File: src/rtl/mem_access_unit.sv
// mem_access_unit: 16-bit word memory access sequencer for narrow and wide (two-beat) loads/stores
// Optional range check enabled by defining MEM_ACCESS_ADDR_CHECK_EN.
module mem_access_unit #(
  parameter int MEM_DEPTH = 2048
) (
  input  logic        clk,
  input  logic        rst_n,
  input  logic        req_valid,
  output logic        req_ready,
  input  logic        req_write,
  input  logic        req_wide,
  input  logic [31:0] req_addr,
  input  logic [31:0] req_wdata,
  output logic        rsp_valid,
  input  logic        rsp_ready,
  output logic [31:0] rsp_rdata,
  output logic        rsp_err,
  output logic [31:0] mem_address,
  output logic [15:0] mem_data_in,
  output logic        mem_read,
  output logic        mem_write,
  input  logic [15:0] mem_data_out
);
`ifdef MEM_ACCESS_ADDR_CHECK_EN
  localparam bit CHECK_EN = 1'b1;
`else
  localparam bit CHECK_EN = 1'b0;
`endif
  localparam logic [31:0] DEPTH = 32'(MEM_DEPTH);
  typedef enum logic [1:0] {IDLE, BEAT0, BEAT1, RESP} state_t;
  state_t      state_q, state_d;
  logic        write_q, write_d, wide_q, wide_d, err_q, err_d;
  logic [31:0] addr_q, addr_d, wdata_q, wdata_d, rdata_q, rdata_d;
  logic        fault, beat;
  // Second comparison is addr+1 >= DEPTH without the 32-bit wrap hazard
  assign fault = CHECK_EN && (req_addr >= DEPTH || (req_wide && req_addr >= DEPTH - 32'd1));
  assign beat        = state_q == BEAT0 || state_q == BEAT1;
  assign req_ready   = state_q == IDLE;
  assign mem_read    = beat && !write_q;
  assign mem_write   = beat && write_q;
  assign mem_address = state_q == BEAT0 ? addr_q : state_q == BEAT1 ? addr_q + 32'd1 : '0;
  assign mem_data_in = mem_write ? ((state_q == BEAT0 && wide_q) ? wdata_q[31:16] : wdata_q[15:0]) : '0;
  assign rsp_valid   = state_q == RESP;
  assign rsp_rdata   = rsp_valid ? rdata_q : '0;
  assign rsp_err     = rsp_valid && err_q;
  // Next state, request latching and load-data capture at the end of each read beat
  always_comb begin
    state_d = state_q;
    write_d = write_q;
    wide_d  = wide_q;
    addr_d  = addr_q;
    wdata_d = wdata_q;
    rdata_d = rdata_q;
    err_d   = err_q;
    case (state_q)
      IDLE: if (req_valid) begin
        state_d = fault ? RESP : BEAT0;
        write_d = req_write;
        wide_d  = req_wide;
        addr_d  = req_addr;
        wdata_d = req_wdata;
        rdata_d = '0;
        err_d   = fault;
      end
      BEAT0: begin
        state_d = wide_q ? BEAT1 : RESP;
        if (!write_q) rdata_d = wide_q ? {mem_data_out, 16'h0} : {16'h0, mem_data_out};
      end
      BEAT1: begin
        state_d = RESP;
        if (!write_q) rdata_d[15:0] = mem_data_out;
      end
      RESP: if (rsp_ready) state_d = IDLE;
      default: state_d = IDLE;
    endcase
  end
  // State and latched request registers; reset aborts any access in flight
  always_ff @(posedge clk or negedge rst_n) begin
    if (!rst_n) begin
      state_q <= IDLE;
      write_q <= 1'b0;
      wide_q  <= 1'b0;
      addr_q  <= '0;
      wdata_q <= '0;
      rdata_q <= '0;
      err_q   <= 1'b0;
    end else begin
      state_q <= state_d;
      write_q <= write_d;
      wide_q  <= wide_d;
      addr_q  <= addr_d;
      wdata_q <= wdata_d;
      rdata_q <= rdata_d;
      err_q   <= err_d;
    end
  end
endmodule
File: config.mk
export PLATFORM = asap7
export DESIGN_NAME = mem_access_unit
export DESIGN_NICKNAME = d
export VERILOG_FILES = /design/src/rtl/mem_access_unit.sv
export SDC_FILE = /design/constraint.sdc
export NUM_CORES = 1
export LEC_CHECK = 0
export BUFFER_PORTS_ARGS = -buffer_cell BUFx2_ASAP7_75t_R
export CAP_MARGIN = 20
export CORE_ASPECT_RATIO = 0.7
export CORE_UTILIZATION = 54
export CORNER = BC
export DETAILED_ROUTE_END_ITERATION = 8
export PLACE_DENSITY = 0.82
export REMOVE_ABC_BUFFERS = 1
export SYNTH_ARGS = -nofsm -noshare
export SYNTH_HDL_FRONTEND = slang
export SYNTH_SLANG_ARGS = --single-unit
File: constraint.sdc
# times in ps, capacitances in fF
create_clock -name clk -period 340 [get_ports clk]
set_clock_uncertainty 5 [all_clocks]
set_input_delay 85 -clock clk [delete_from_list [all_inputs] [get_ports clk]]
set_output_delay 85 -clock clk [all_outputs]
set_load 3 [all_outputs]
File: asap7_excerpts/config.mk
# Excerpt of asap7/config.mk
# The design's config.mk overrides what is set with ?=.
export DONT_USE_CELLS          = *x1p*_ASAP7* *xp*_ASAP7*
export DONT_USE_CELLS          += SDF* ICG*
export IO_PLACER_H             ?= M4
export IO_PLACER_V             ?= M5
export MIN_ROUTING_LAYER       ?= M2
export MIN_CLK_ROUTING_LAYER   ?= M4
export MAX_ROUTING_LAYER       ?= M7
File: asap7_excerpts/tech.lef
# Excerpt of asap7/lef/asap7_tech_1x_201209.lef
LAYER M2
  TYPE ROUTING ;
  DIRECTION HORIZONTAL ;
  WIDTH 0.018 ;
  PITCH 0.045 0.036 ;
END M2
LAYER M3
  TYPE ROUTING ;
  DIRECTION VERTICAL ;
  PITCH 0.036 ;
  WIDTH 0.018 ;
END M3
LAYER M4
  TYPE ROUTING ;
  DIRECTION HORIZONTAL ;
  PITCH 0.048 ;
  WIDTH 0.024 ;
END M4
LAYER M5
  TYPE ROUTING ;
  DIRECTION VERTICAL ;
  PITCH 0.048 ;
  WIDTH 0.024 ;
END M5
LAYER M6
  TYPE ROUTING ;
  DIRECTION HORIZONTAL ;
  PITCH 0.064 ;
  WIDTH 0.032 ;
END M6
LAYER M7
  TYPE ROUTING ;
  DIRECTION VERTICAL ;
  PITCH 0.064 ;
  WIDTH 0.032 ;
  TYPE ROUTING ;
  DIRECTION VERTICAL ;
END M7
# Excerpt of asap7/lef/asap7sc7p5t_28_R_1x_220121a.lef
SITE asap7sc7p5t
  CLASS CORE ;
  SIZE 0.054 BY 0.270 ;
END asap7sc7p5t
File: asap7_excerpts/setRC.tcl
# Excerpt of asap7/setRC.tcl
# kohm/um and fF/um, for estimates until the routed wires are extracted.
set_layer_rc -layer M2 -resistance 4.62311E-02 -capacitance 1.84542E-01
set_layer_rc -layer M3 -resistance 3.63251E-02 -capacitance 1.53955E-01
set_layer_rc -layer M4 -resistance 2.03083E-02 -capacitance 1.89434E-01
set_layer_rc -layer M5 -resistance 1.93005E-02 -capacitance 1.71593E-01
set_layer_rc -layer M6 -resistance 1.18619E-02 -capacitance 1.76146E-01
set_layer_rc -layer M7 -resistance 1.25311E-02 -capacitance 1.47030E-01
set_wire_rc -signal -resistance 3.23151E-02 -capacitance 1.73323E-01
set_wire_rc -clock -resistance 5.13971E-02 -capacitance 1.44549E-01
File: asap7_excerpts/cells.lib
/* Excerpt of the cell library that the flow read, with its values unchanged. Cells: for some kinds
   of gate, the type with the most instances after synthesis of run 1. It also covers part of the
   worst setup path after layout of run 1. Delay tables are given for some arcs of that path, cut to
   the rows and columns near its slews and loads. Where several tables fit an arc's edges, the
   slowest sets its delay; tables that set no delay on this path are left out. Units and nominal
   conditions, the same in each file, are given once. Everything else is left out. */
/* asap7/lib/NLDM/asap7sc7p5t_AO_RVT_FF_nldm_211120.lib.gz */
library (asap7sc7p5t_AO_RVT_FF_nldm_211120) {
  delay_model : table_lookup;
  capacitive_load_unit (1,ff);
  leakage_power_unit : "1pW";
  time_unit : "1ps";
  voltage_unit : "1V";
  nom_temperature : 0;
  nom_voltage : 0.77;
  operating_conditions (PVT_0P77V_0C) {
    process : 1;
    temperature : 0;
    voltage : 0.77;
  }
  cell (AO21x1_ASAP7_75t_R) {
    area : 0.08748;
    leakage_power () {
      value : 82.0151;
    }
    pin (Y) {
      direction : output;
      function : "(A1 * A2) + (B)";
      max_capacitance : 46.08;
    }
    pin (A1) {
      direction : input;
      capacitance : 0.620008;
      rise_capacitance : 0.620008;
      fall_capacitance : 0.611597;
    }
    pin (A2) {
      direction : input;
      capacitance : 0.634173;
      rise_capacitance : 0.634173;
      fall_capacitance : 0.634001;
    }
    pin (B) {
      direction : input;
      capacitance : 0.634463;
      rise_capacitance : 0.626818;
      fall_capacitance : 0.634463;
    }
  }
}
/* asap7/lib/NLDM/asap7sc7p5t_INVBUF_RVT_FF_nldm_220122.lib.gz */
library (asap7sc7p5t_INVBUF_RVT_FF_nldm_211120) {
  lu_table_template (delay_template_7x7_x1) {
    variable_1 : input_net_transition;
    variable_2 : total_output_net_capacitance;
  }
  cell (BUFx3_ASAP7_75t_R) {
    area : 0.08748;
    pin (Y) {
      direction : output;
      function : "A";
      max_capacitance : 92.16;
      timing () {
        related_pin : "A";
        timing_sense : positive_unate;
        timing_type : combinational;
        cell_fall (delay_template_7x7_x1) {
          index_1 ("20, 40");
          index_2 ("1.44, 2.88");
          values ( \
            "16.8735, 18.4813", \
            "21.4569, 23.1935" \
          );
        }
      }
    }
    pin (A) {
      direction : input;
      capacitance : 0.693513;
      rise_capacitance : 0.693366;
      fall_capacitance : 0.693513;
    }
  }
  cell (BUFx6f_ASAP7_75t_R) {
    area : 0.1458;
    pin (Y) {
      direction : output;
      function : "A";
      max_capacitance : 184.32;
      timing () {
        related_pin : "A";
        timing_sense : positive_unate;
        timing_type : combinational;
        cell_fall (delay_template_7x7_x1) {
          index_1 ("10, 20");
          index_2 ("2.88, 5.76");
          values ( \
            "13.3651, 14.9841", \
            "16.4406, 18.0847" \
          );
        }
      }
    }
    pin (A) {
      direction : input;
      capacitance : 1.33316;
      rise_capacitance : 1.33316;
      fall_capacitance : 1.32962;
    }
  }
  cell (INVx1_ASAP7_75t_R) {
    area : 0.04374;
    leakage_power () {
      value : 32.6162;
    }
    pin (Y) {
      direction : output;
      function : "!A";
      max_capacitance : 46.08;
    }
    pin (A) {
      direction : input;
      capacitance : 0.683716;
      rise_capacitance : 0.683678;
      fall_capacitance : 0.683716;
    }
  }
}
/* asap7/lib/NLDM/asap7sc7p5t_OA_RVT_FF_nldm_211120.lib.gz */
library (asap7sc7p5t_OA_RVT_FF_nldm_211120) {
  lu_table_template (delay_template_7x7_x1) {
    variable_1 : input_net_transition;
    variable_2 : total_output_net_capacitance;
  }
  cell (OA211x2_ASAP7_75t_R) {
    area : 0.11664;
    pin (Y) {
      direction : output;
      function : "(A1 * B * C) + (A2 * B * C)";
      max_capacitance : 92.16;
      timing () {
        related_pin : "B";
        timing_sense : positive_unate;
        timing_type : combinational;
        when : "(A1 * A2 * C)";
        cell_fall (delay_template_7x7_x1) {
          index_1 ("10, 20");
          index_2 ("1.44, 2.88, 5.76");
          values ( \
            "27.1545, 30.0301, 34.6137", \
            "30.2822, 33.1619, 37.7473" \
          );
        }
      }
    }
    pin (A1) {
      direction : input;
      capacitance : 0.541166;
      rise_capacitance : 0.536639;
      fall_capacitance : 0.541166;
    }
    pin (A2) {
      direction : input;
      capacitance : 0.570419;
      rise_capacitance : 0.570067;
      fall_capacitance : 0.570419;
    }
    pin (B) {
      direction : input;
      capacitance : 0.437017;
      rise_capacitance : 0.437017;
      fall_capacitance : 0.430291;
    }
    pin (C) {
      direction : input;
      capacitance : 0.447261;
      rise_capacitance : 0.447261;
      fall_capacitance : 0.439142;
    }
  }
}
/* asap7/lib/NLDM/asap7sc7p5t_SIMPLE_RVT_FF_nldm_211120.lib.gz */
library (asap7sc7p5t_SIMPLE_RVT_FF_nldm_250407) {
  lu_table_template (delay_template_7x7) {
    variable_1 : input_net_transition;
    variable_2 : total_output_net_capacitance;
  }
  cell (AND2x2_ASAP7_75t_R) {
    area : 0.08748;
    cell_leakage_power : 91.3895;
    leakage_power () {
      value : 91.3895;
    }
    pin (Y) {
      direction : output;
      function : "(A * B)";
      max_capacitance : 92.16;
    }
    pin (A) {
      direction : input;
      capacitance : 0.565527;
      rise_capacitance : 0.565527;
      fall_capacitance : 0.554236;
    }
    pin (B) {
      direction : input;
      capacitance : 0.577011;
      rise_capacitance : 0.576139;
      fall_capacitance : 0.577011;
    }
  }
  cell (NOR2x1_ASAP7_75t_R) {
    area : 0.08748;
    cell_leakage_power : 45.8729;
    leakage_power () {
      value : 45.8729;
    }
    pin (Y) {
      direction : output;
      function : "(!A * !B)";
      max_capacitance : 46.08;
    }
    pin (A) {
      direction : input;
      capacitance : 1.08944;
      rise_capacitance : 1.05275;
      fall_capacitance : 1.08944;
    }
    pin (B) {
      direction : input;
      capacitance : 1.10419;
      rise_capacitance : 1.10419;
      fall_capacitance : 1.10223;
    }
  }
  cell (OR3x1_ASAP7_75t_R) {
    area : 0.08748;
    pin (Y) {
      direction : output;
      function : "(A) + (B) + (C)";
      max_capacitance : 46.08;
      timing () {
        related_pin : "C";
        timing_sense : positive_unate;
        timing_type : combinational;
        cell_fall (delay_template_7x7) {
          index_1 ("5, 10");
          index_2 ("0.72, 1.44");
          values ( \
            "19.7481, 22.3152", \
            "20.6325, 23.1986" \
          );
        }
      }
    }
    pin (A) {
      direction : input;
      capacitance : 0.653695;
      rise_capacitance : 0.653695;
      fall_capacitance : 0.652467;
    }
    pin (B) {
      direction : input;
      capacitance : 0.613187;
      rise_capacitance : 0.60146;
      fall_capacitance : 0.613187;
    }
    pin (C) {
      direction : input;
      capacitance : 0.646268;
      rise_capacitance : 0.633163;
      fall_capacitance : 0.646268;
    }
  }
}
/* asap7/lib/NLDM/asap7sc7p5t_SEQ_RVT_FF_nldm_220123.lib */
library (asap7sc7p5t_SEQ_RVT_FF_nldm_220123) {
  lu_table_template (delay_template_7x7) {
    variable_1 : input_net_transition;
    variable_2 : total_output_net_capacitance;
  }
  cell (DFFASRHQNx1_ASAP7_75t_R) {
    area : 0.37908;
    leakage_power () {
      value : 190.671;
    }
    pin (QN) {
      direction : output;
      function : "IQN";
      max_capacitance : 46.08;
      timing () {
        related_pin : "CLK";
        timing_sense : non_unate;
        timing_type : rising_edge;
        cell_fall (delay_template_7x7) {
          index_1 ("20, 40");
          index_2 ("2.88, 5.76, 11.52");
          values ( \
            "51.0991, 60.73, 76.2625", \
            "55.2367, 64.8754, 80.4174" \
          );
        }
      }
    }
    pin (CLK) {
      direction : input;
      capacitance : 0.503152;
      rise_capacitance : 0.503152;
      fall_capacitance : 0.502958;
    }
    pin (D) {
      direction : input;
      capacitance : 0.623429;
      rise_capacitance : 0.623429;
      fall_capacitance : 0.620511;
    }
    pin (RESETN) {
      direction : input;
      capacitance : 0.802909;
      rise_capacitance : 0.802909;
      fall_capacitance : 0.800303;
    }
    pin (SETN) {
      direction : input;
      capacitance : 1.16446;
      rise_capacitance : 1.16211;
      fall_capacitance : 1.16446;
    }
    ff (IQN,IQNN) {
      clear : "!SETN";
      clocked_on : "CLK";
      next_state : "!D";
      preset : "!RESETN";
    }
  }
}
# Word level (Yosys, flattened, before mapping)

Index checks and enable logic that the tools add are counted.
W data, S select, Z words.

Word-level logic and storage cells: 42
Register bits after elaboration: 100
Input bits: 86

Add/subtract/negate cells: 1
Reduce and logical (&&, ||, !) cells: 12
Multiplexer cells: 15
Eq/ne operators: 7

Operator list:

| operator                | count |
|---|---|
| $mux W32                | 6 |
| $mux W16                | 3 |
| $pmux W16 S3            | 1 |
| $add A32 B1 Y32 const B | 1 |
| $pmux W16 S2            | 1 |
| $pmux W2 S4             | 1 |
| $ne A2 B2 Y1 const B    | 3 |
| $eq A2 B2 Y1 const B    | 2 |
| $mux W2                 | 2 |
| $reduce_and A2 Y1       | 2 |
| $reduce_and A4 Y1       | 1 |
| $logic_and A1 B1 Y1     | 3 |
| $reduce_and A3 Y1       | 1 |
| $reduce_bool A3 Y1      | 1 |
| $eq A2 B1 Y1 const B    | 1 |
| $logic_not A2 Y1        | 1 |
| $ne A2 B1 Y1 const B    | 1 |
| $reduce_bool A2 Y1      | 1 |
| $logic_not A1 Y1        | 1 |
| $logic_or A1 B1 Y1      | 1 |
| $mux W1                 | 1 |

# Depth between registers and ports, before layout

Gate-level depths: netlist of run 1.

Depth after elaboration: 4
Depth in mapped cells: 7
Gate-level depth less buffers: 4

# Least setup slack after synthesis of run 1

No wires, ideal clock.

Kind: register to output
Start point: register addr_q[5]
End point: output mem_address[21]
Arrival: 199.8 ps
Setup slack: 50.2 ps
Stages on the path, launching flop included: 7
Required time: 250.0 ps
Cells stage by stage: DFFASRHQNx1 -> BUFx6f -> OR4x2 -> OR4x1 -> BUFx6f -> OR4x1 -> AND3x2

Cells in the longest elaborated chain, start to end: 3

RTL lines:

| item                     | line | RTL |
|---|---|---|
| start: declaration       | 33   | `logic [31:0] addr_q, addr_d, wdata_q, wdata_d, rdata_q, rdata_d;` |
| start signal: assignment | 91   | `addr_q <= addr_d;` |
| $add A32 B1 Y32          | 41   | `assign mem_address = state_q == BEAT0 ? addr_q : state_q == BEAT1 ? addr_q + 32'd1 : '0;` |
| $mux W32 (2 in series)   | 41   |  |
| end: declaration         | 18   | `output logic [31:0] mem_address,` |

Every way passes these cells.

# Worst setup path after layout of run 1

Start point: register addr_q[4]
End point: output mem_address[24]

Same word-level chain as after synthesis.

# The excerpt's cells in the synthesized netlist of run 1

Instances and area:

| library cell                  | count | area of all instances (sq um) |
|---|---|---|
| AO21x1                        | 102   | 8.923 |
| DFFASRHQNx1                   | 100   | 37.908 |
| NOR2x1                        | 69    | 6.036 |
| INVx1                         | 61    | 2.668 |
| AND2x2                        | 40    | 3.499 |
| OA211x2                       | 38    | 4.432 |
| OR3x1                         | 6     | 0.525 |
| BUFx3                         | 5     | 0.437 |
| BUFx6f                        | 2     | 0.292 |
| types not in the excerpt (21) | 176   | 17.744 |
| total                         | 599   | 82.464 |

# Slew, load and delay along the final worst setup path of run 1

Extracted parasitics: loads include the wires, and delays are computed at the effective capacitance, not at the whole load.

Kind: register to output
Clock arrival at the launching flip-flop: 51.6 ps

Arcs:

| library cell | arc       | edges        | input wire delay (ps) | input slew (ps) | fanout | load (fF) | arc delay (ps) |
|---|---|---|---|---|---|---|---|
| DFFASRHQNx1  | CLK -> QN | rise -> fall | 0.0                   | 23.1            | 4      | 3.63      | 54.1 |
| OR4x2        | B -> Y    | fall -> fall | 0.2                   | 31.4            | 2      | 2.04      | 36.7 |
| OR4x2        | A -> Y    | fall -> fall | 0.4                   | 14.0            | 4      | 4.41      | 35.6 |
| BUFx3        | A -> Y    | fall -> fall | 0.7                   | 21.3            | 2      | 1.62      | 17.3 |
| OR3x1        | C -> Y    | fall -> fall | 0.1                   | 6.6             | 2      | 1.32      | 22.1 |
| OA211x2      | B -> Y    | fall -> fall | 0.1                   | 11.8            | 1      | 1.49      | 27.8 |
| BUFx6f       | A -> Y    | fall -> fall | 0.1                   | 11.4            | 1      | 3.12      | 13.8 |

Arrival: 260.9 ps
Required time: 250.0 ps
Setup slack: -10.9 ps

==> impl_metrics.toml, run 1 <==
[status]
outcome = "finished, violations left"
violations = "setup timing"

[clock_network]
cts_sinks = 100
clk_pin_slew_worst_paths_ps = 23
clkLatencyLatePin_ps = 50
cts_tree = "done"
clockRootBuffer = "BUFx4"
numCtsBuffers = 9
clk_path_buf_depth = 2
hold_buffers = 0
cts-htree-levels = 3

[placed_design]
dp_hpwl_mm = 1.470
dp_cells = 922
place_area_um2 = 100.6
place_ws_ps = 32.06
place.port_buffers = 169
place_congestion = 0.5969

[setup_path]
ff2ff_setup_slack_ps = 80
reg2reg_depth = 6
crit_type = "flop to output port"
critPathTopFamily = "simple AND/OR/NAND/NOR gates"
r2r-end = "addr_q[26]"
start_kind = "flop"
crit_top_cell = "OR4x2"
cp.required_ps = 250
slowest_stage = "DFFASRHQNx1"
cp.arrival_ps = 261
r2r_start = "state_q[1]"
critical_path_buf_inv_count = 2
cp_slowest_stage_delay_ps = 54
cp_max_fo = 4
end_kind = "output port"
worstPathCellList = "OR4x2 -> OR4x2 -> BUFx3 -> OR3x1 -> OA211x2 -> BUFx6f"

[route]
drc_errors = 0
drt_iter0_markers = 168
drt-m2-wl_um = 693
dr.pass1.iters = 4
wl_m3_um = 860
num_vias = 6826
detail_route.vias_per_cell = 7.030
ant_nets = 0
wirelength_mm = 2.015
wl_per_cell_um = 2.075
route.m4.wl_um = 371

[yosys]
synth_common_cells = "AO21x1 (102), DFFASRHQNx1 (100), NOR2x1 (69), INVx1 (61), AND2x2 (40)"
synth-seq-area-share_pct = 45.97
synth_top_area_share_pct = 45.97
syn_inst = 599
syn_area_um2 = 82.46
synth.avg_cell_area_um2 = 0.1377
yosysWarningCount = 1
async_flop_share_pct = 100.0
synth.largest_area_cell = "DFFASRHQNx1"
synthTopCellsByArea = "DFFASRHQNx1 (46%), AO21x1 (11%), NOR2x1 (7.3%)"
synth_ff_type = "DFFASRHQNx1"
synth_seq_cells = 100
synth_cell_type_count = 30
yosysMostFrequentCell = "AO21x1"

[grt]
grt_pass1_vias = 6218
grt.overflow.total = 0
grt_max_degree = 105
track_usage_pct = 11.79
grt_first_pass_wirelength_mm = 3.145

[finish]
antenna_cells = 0
synthToLayoutAreaGrowth_pct = 30.00
nNetsFinal = 978
stdcell_count = 971
drive_above_1_share_pct = 38.80
num-fill-cells = 778
utilization_pct = 72.79
finalInstanceArea_um2 = 107.2

[min_path]
min_path_type = "input pin to asynchronous set/reset pin"

[power_and_ir_drop]
p_seq_share_pct = 31.0
ir_drop_uv = 6761
p_int_mw = 1.606
power_mw = 2.787
combPwrFrac_pct = 59.1
power_frac_clock_pct = 9.9
swShare_pct = 42.36
switchingPower_mw = 1.181
p_leak_nw = 57.21
power.density_nw_per_um2 = 26000

[floorplanning]
pin_count = 171
dieArea_um2 = 206.9
core_area_um2 = 147.3
fp.dieW_um = 16.77
dieHeight_um = 12.34
num_rows = 37
initial_core_util_pct = 55.99

[job]
maxCapViolations = 0

[sta]
relSlewSlack_pct = 50.23
clock.fmax_ghz = 2.850
finalMaxSlewViolations = 0
tightest_slew_ps = 159.3
period_share_pct = 103.2
final.setup.tns_ps = -59.43
hold_viol = 0
rsz0062_at_grt = "true"
finalSetupViolCount = 13
holdWs_ps = 34.48
worst_slack_ps = -10.92
layout_min_cycle_time_ps = 350.9
-- worst max path at each step --
stage | start | endpoint | slack, ps | cells past startpoint
floorplan | state_q[1] | rdata_q[0] | -275 | 3
global placement | addr_q[3] | mem_address[21] | 34 | 6
detailed placement | addr_q[3] | mem_address[21] | 32 | 6
CTS | addr_q[3] | mem_address[24] | -13 | 6
global route | addr_q[4] | mem_address[24] | -16 | 6
finish | addr_q[4] | mem_address[24] | -11 | 6
-- metal layers --
metal	part of all wire [%]	track usage, %
M3	43	20.63
M4	18	6.158
M6	0	0
M7	0	0
M5	4.4	3.464
M2	34	28.38
-- flip-flops by register name, indices dropped and copies added, names as in the netlist --
register  count
addr_q       32
rdata_q      32
wdata_q      32
state_q       2
wide_q        1
write_q       1
-- worst reg2reg max path: stages (launching register included) --
cell and delay, ps:
DFFASRHQNx1 46, BUFx3 18, BUFx6f 20, AND3x4 45
BUFx24 36, NOR2x1 62, AO21x1 16
-- cells by family after synthesis --
kind of cell / count (synthesis) / synth area share (%)
other: 2 / 0.1061
AOI/OAI and AO/OA: 174 / 21.22
xor gates and xnor gates: 8 / 1.556
DFF: 100 / 45.97
and+or+nand+nor: 208 / 23.59
buffers and inverters: 107 / 7.567
-- what timing repair did --
action,4_1_cts,5_1_grt
endpoints found under the setup margin,36,39
pin swaps,19,15
setup buffers,22,11
gates resized for setup,25,23
-- cell usage in the layout, fill, tap and decap left out, types with 3 or more instances in the layout --
cell	synthesis	routed
BUFx2	39	150
AO21x1	102	102
DFFASRHQNx1	100	100
TIEHIx1	1	100
NOR2x1	69	69
BUFx3	5	62
INVx1	61	61
AND2x2	40	38
OA211x2	38	38
NAND2x1	28	28
OAI21x1	16	16
AND4x1	16	16
BUFx6f	2	15
OR4x1	16	14
OR5x1	9	9
BUFx4	0	9
AND3x1	10	8
AOI21x1	7	7
XNOR2x2	5	5
OR3x1	6	5
OR4x2	2	4
NOR3x1	6	4
OR2x2	4	4
AO32x1	4	4
XOR2x2	3	3
OAI22x1	3	3
INVx4	0	3
-- power by group through the flow --
stage	clock network, mW	logic (mW)	registers, mW
global placement	0	1.48	0.885
global route	0.290	1.71	0.876
detailed placement	0	1.49	0.891
finish	0.275	1.65	0.865
floorplan	0	1.08	0.929
CTS	0.278	1.59	0.864
-- cell type report --
class	count	area, um^2	area share (%)
inverter	61	2.668	2.489
multi-input combinational	390	38.88	36.27
tie	101	4.418	4.121
sequential	100	37.91	35.36
tap	74	2.158	2.013
clock buffer	11	1.385	1.292
clock inverter	5	0.6853	0.6392
timing repair buffer	229	19.10	17.82
(Power assumes the default switching activity.)
==> inputs of run 2 (changes only) <==
--- a/config.mk
+++ b/config.mk
@@ -8,10 +8,10 @@
 export BUFFER_PORTS_ARGS = -buffer_cell BUFx2_ASAP7_75t_R
 export CAP_MARGIN = 20
 export CORE_ASPECT_RATIO = 0.7
-export CORE_UTILIZATION = 54
+export CORE_UTILIZATION = 52
 export CORNER = BC
 export DETAILED_ROUTE_END_ITERATION = 8
-export PLACE_DENSITY = 0.82
+export PLACE_DENSITY = 0.79
 export REMOVE_ABC_BUFFERS = 1
 export SYNTH_ARGS = -nofsm -noshare
 export SYNTH_HDL_FRONTEND = slang
==> impl_metrics.toml, run 2 (synthesis results as in run 1) <==
[finish]
mostFrequentLayoutCell = "BUFx2"
utilization_pct = 69.84
finalInstanceArea_um2 = 107.6
antenna_cells = 0
final_cell_mix = "BUFx2 (154), AO21x1 (102), DFFASRHQNx1 (100), TIEHIx1 (100), BUFx3 (72)"
nNetsFinal = 988
num-fill-cells = 802
drive_above_1_share_pct = 39.25
reg_top3 = "addr_q x32, rdata_q x32, wdata_q x32"
synthToLayoutAreaGrowth_pct = 30.45

[setup_path]
reg2reg_depth = 7
ff2ff_setup_slack_ps = 82
start_kind = "flop"
slowest_stage = "DFFASRHQNx1"
end_kind = "output port"
cp.required_ps = 250
cp.arrival_ps = 258
crit_type = "flop to output port"
cp_max_fo = 6
cp_slowest_stage_delay_ps = 52
crit_top_cell = "BUFx6f"
worstPathCellList = "OR5x1 -> OR4x2 -> BUFx6f -> OR4x1 -> AND3x2 -> BUFx6f"

[power_and_ir_drop]
p_seq_share_pct = 30.8
combPwrFrac_pct = 59.9
switchingPower_mw = 1.189
ir_drop_uv = 7697
power.density_nw_per_um2 = 25980
power_frac_clock_pct = 9.3
power_mw = 2.795
p_leak_nw = 57.30
p_int_mw = 1.605
swShare_pct = 42.56

[sta]
holdWs_ps = 37.86
hold_viol = 0
layout_min_cycle_time_ps = 347.8
worst_slack_ps = -7.817
relSlewSlack_pct = 54.68
rsz0062_at_grt = "true"
final.setup.tns_ps = -41.82
period_share_pct = 102.3
clock.fmax_ghz = 2.875
finalSetupViolCount = 12
tightest_slew_ps = 145.0
finalMaxSlewViolations = 0

[floorplanning]
dieHeight_um = 12.54
fp.dieW_um = 17.05
initial_core_util_pct = 53.54
core_area_um2 = 154.0
num_rows = 38
pin_count = 171
dieArea_um2 = 213.8

[clock_network]
cts_sinks = 100
hold_buffers = 0
clkLatencyLatePin_ps = 49
clockRootBuffer = "BUFx4"
clk_path_buf_depth = 2
cts_tree = "done"
clk_pin_slew_worst_paths_ps = 21
numCtsBuffers = 9
cts-htree-levels = 3

[grt]
grt.overflow.total = 0
track_usage_pct = 11.74
grt_pass1_vias = 6381
grt_first_pass_wirelength_mm = 3.198
grt_max_degree = 73

[job]
maxCapViolations = 0

[status]
outcome = "finished, violations left"
violations = "setup timing"

[placed_design]
dp_hpwl_mm = 1.488
place.port_buffers = 169
place_area_um2 = 100.4
place_congestion = 0.5838

[route]
drt_iter0_markers = 122
ant_nets = 0
dr.pass1.iters = 4
detail_route.vias_per_cell = 7.005
wl_per_cell_um = 2.096
drc_errors = 0
wirelength_mm = 2.060
num_vias = 6886

[min_path]
hold_depth = 2
min_path_type = "input pin to flop"
run 2: critical path: cells and delay by family, from the launching register on:
family,cells,cell delay [ps]
DFF,1,52
and+or+nand+nor,4,123
buffers and inverters,2,31
run 2: power by group through the flow:
stage          combinational (mW)  sequential (mW)  clock [mW]
3_3_place_gp                 1.47            0.885           0
5_1_grt                      1.74            0.872       0.274
6_report                     1.67            0.862       0.259
4_1_cts                      1.61            0.859       0.262
3_5_place_dp                 1.49            0.890           0
2_1_floorplan                1.08            0.929           0
run 2: final cells by class:
cell class	instances	area, um^2	share of cell area (%)
Clock buffer	11	1.225	1.139
Clock inverter	5	0.7290	0.6777
Inverter	61	2.668	2.480
Multi-Input combinational cell	390	38.78	36.05
Sequential cell	100	37.91	35.24
Tap cell	76	2.216	2.060
Tie cell	101	4.418	4.107
Timing Repair Buffer	239	19.62	18.24
run 2: metal layers:
layer	vias to the layer above	global-route usage [%]	routed length (um)
M5	0	2.599	67
M2	3604	29.01	735
M7	-	0	0
M1	2540	-	-
M3	641	20.93	916
M6	0	0	0
M4	101	5.728	339
run 2: per-stage QoR:
step           std cells  setup slack, ps
3_5_place_dp         924            24.69
5_1_grt              983           -13.79
3_3_place_gp         924            28.43
2_1_floorplan        652           -274.9
6_report             983           -7.817
4_1_cts              970           -3.885
run 2: what timing repair did:
item | 4_1_cts | 5_1_grt
cloned | 1 | 1
setup buffers | 29 | 12
resized for setup | 28 | 17
setup endpoints to repair | 36 | 72
pin swaps | 11 | 14
hold endpoints to repair | 0 | 0
run 2: worst paths after layout:
path	startpoint	endpoint
max in group asynchronous	rst_n	rdata_q[31]
min in group asynchronous	rst_n	addr_q[30]
setup reg to reg	state_q[1]	wdata_q[19]
hold / removal	rsp_ready	state_q[0]
hold reg to reg	rdata_q[29]	rdata_q[29]
setup / recovery	state_q[1]	mem_address[21]
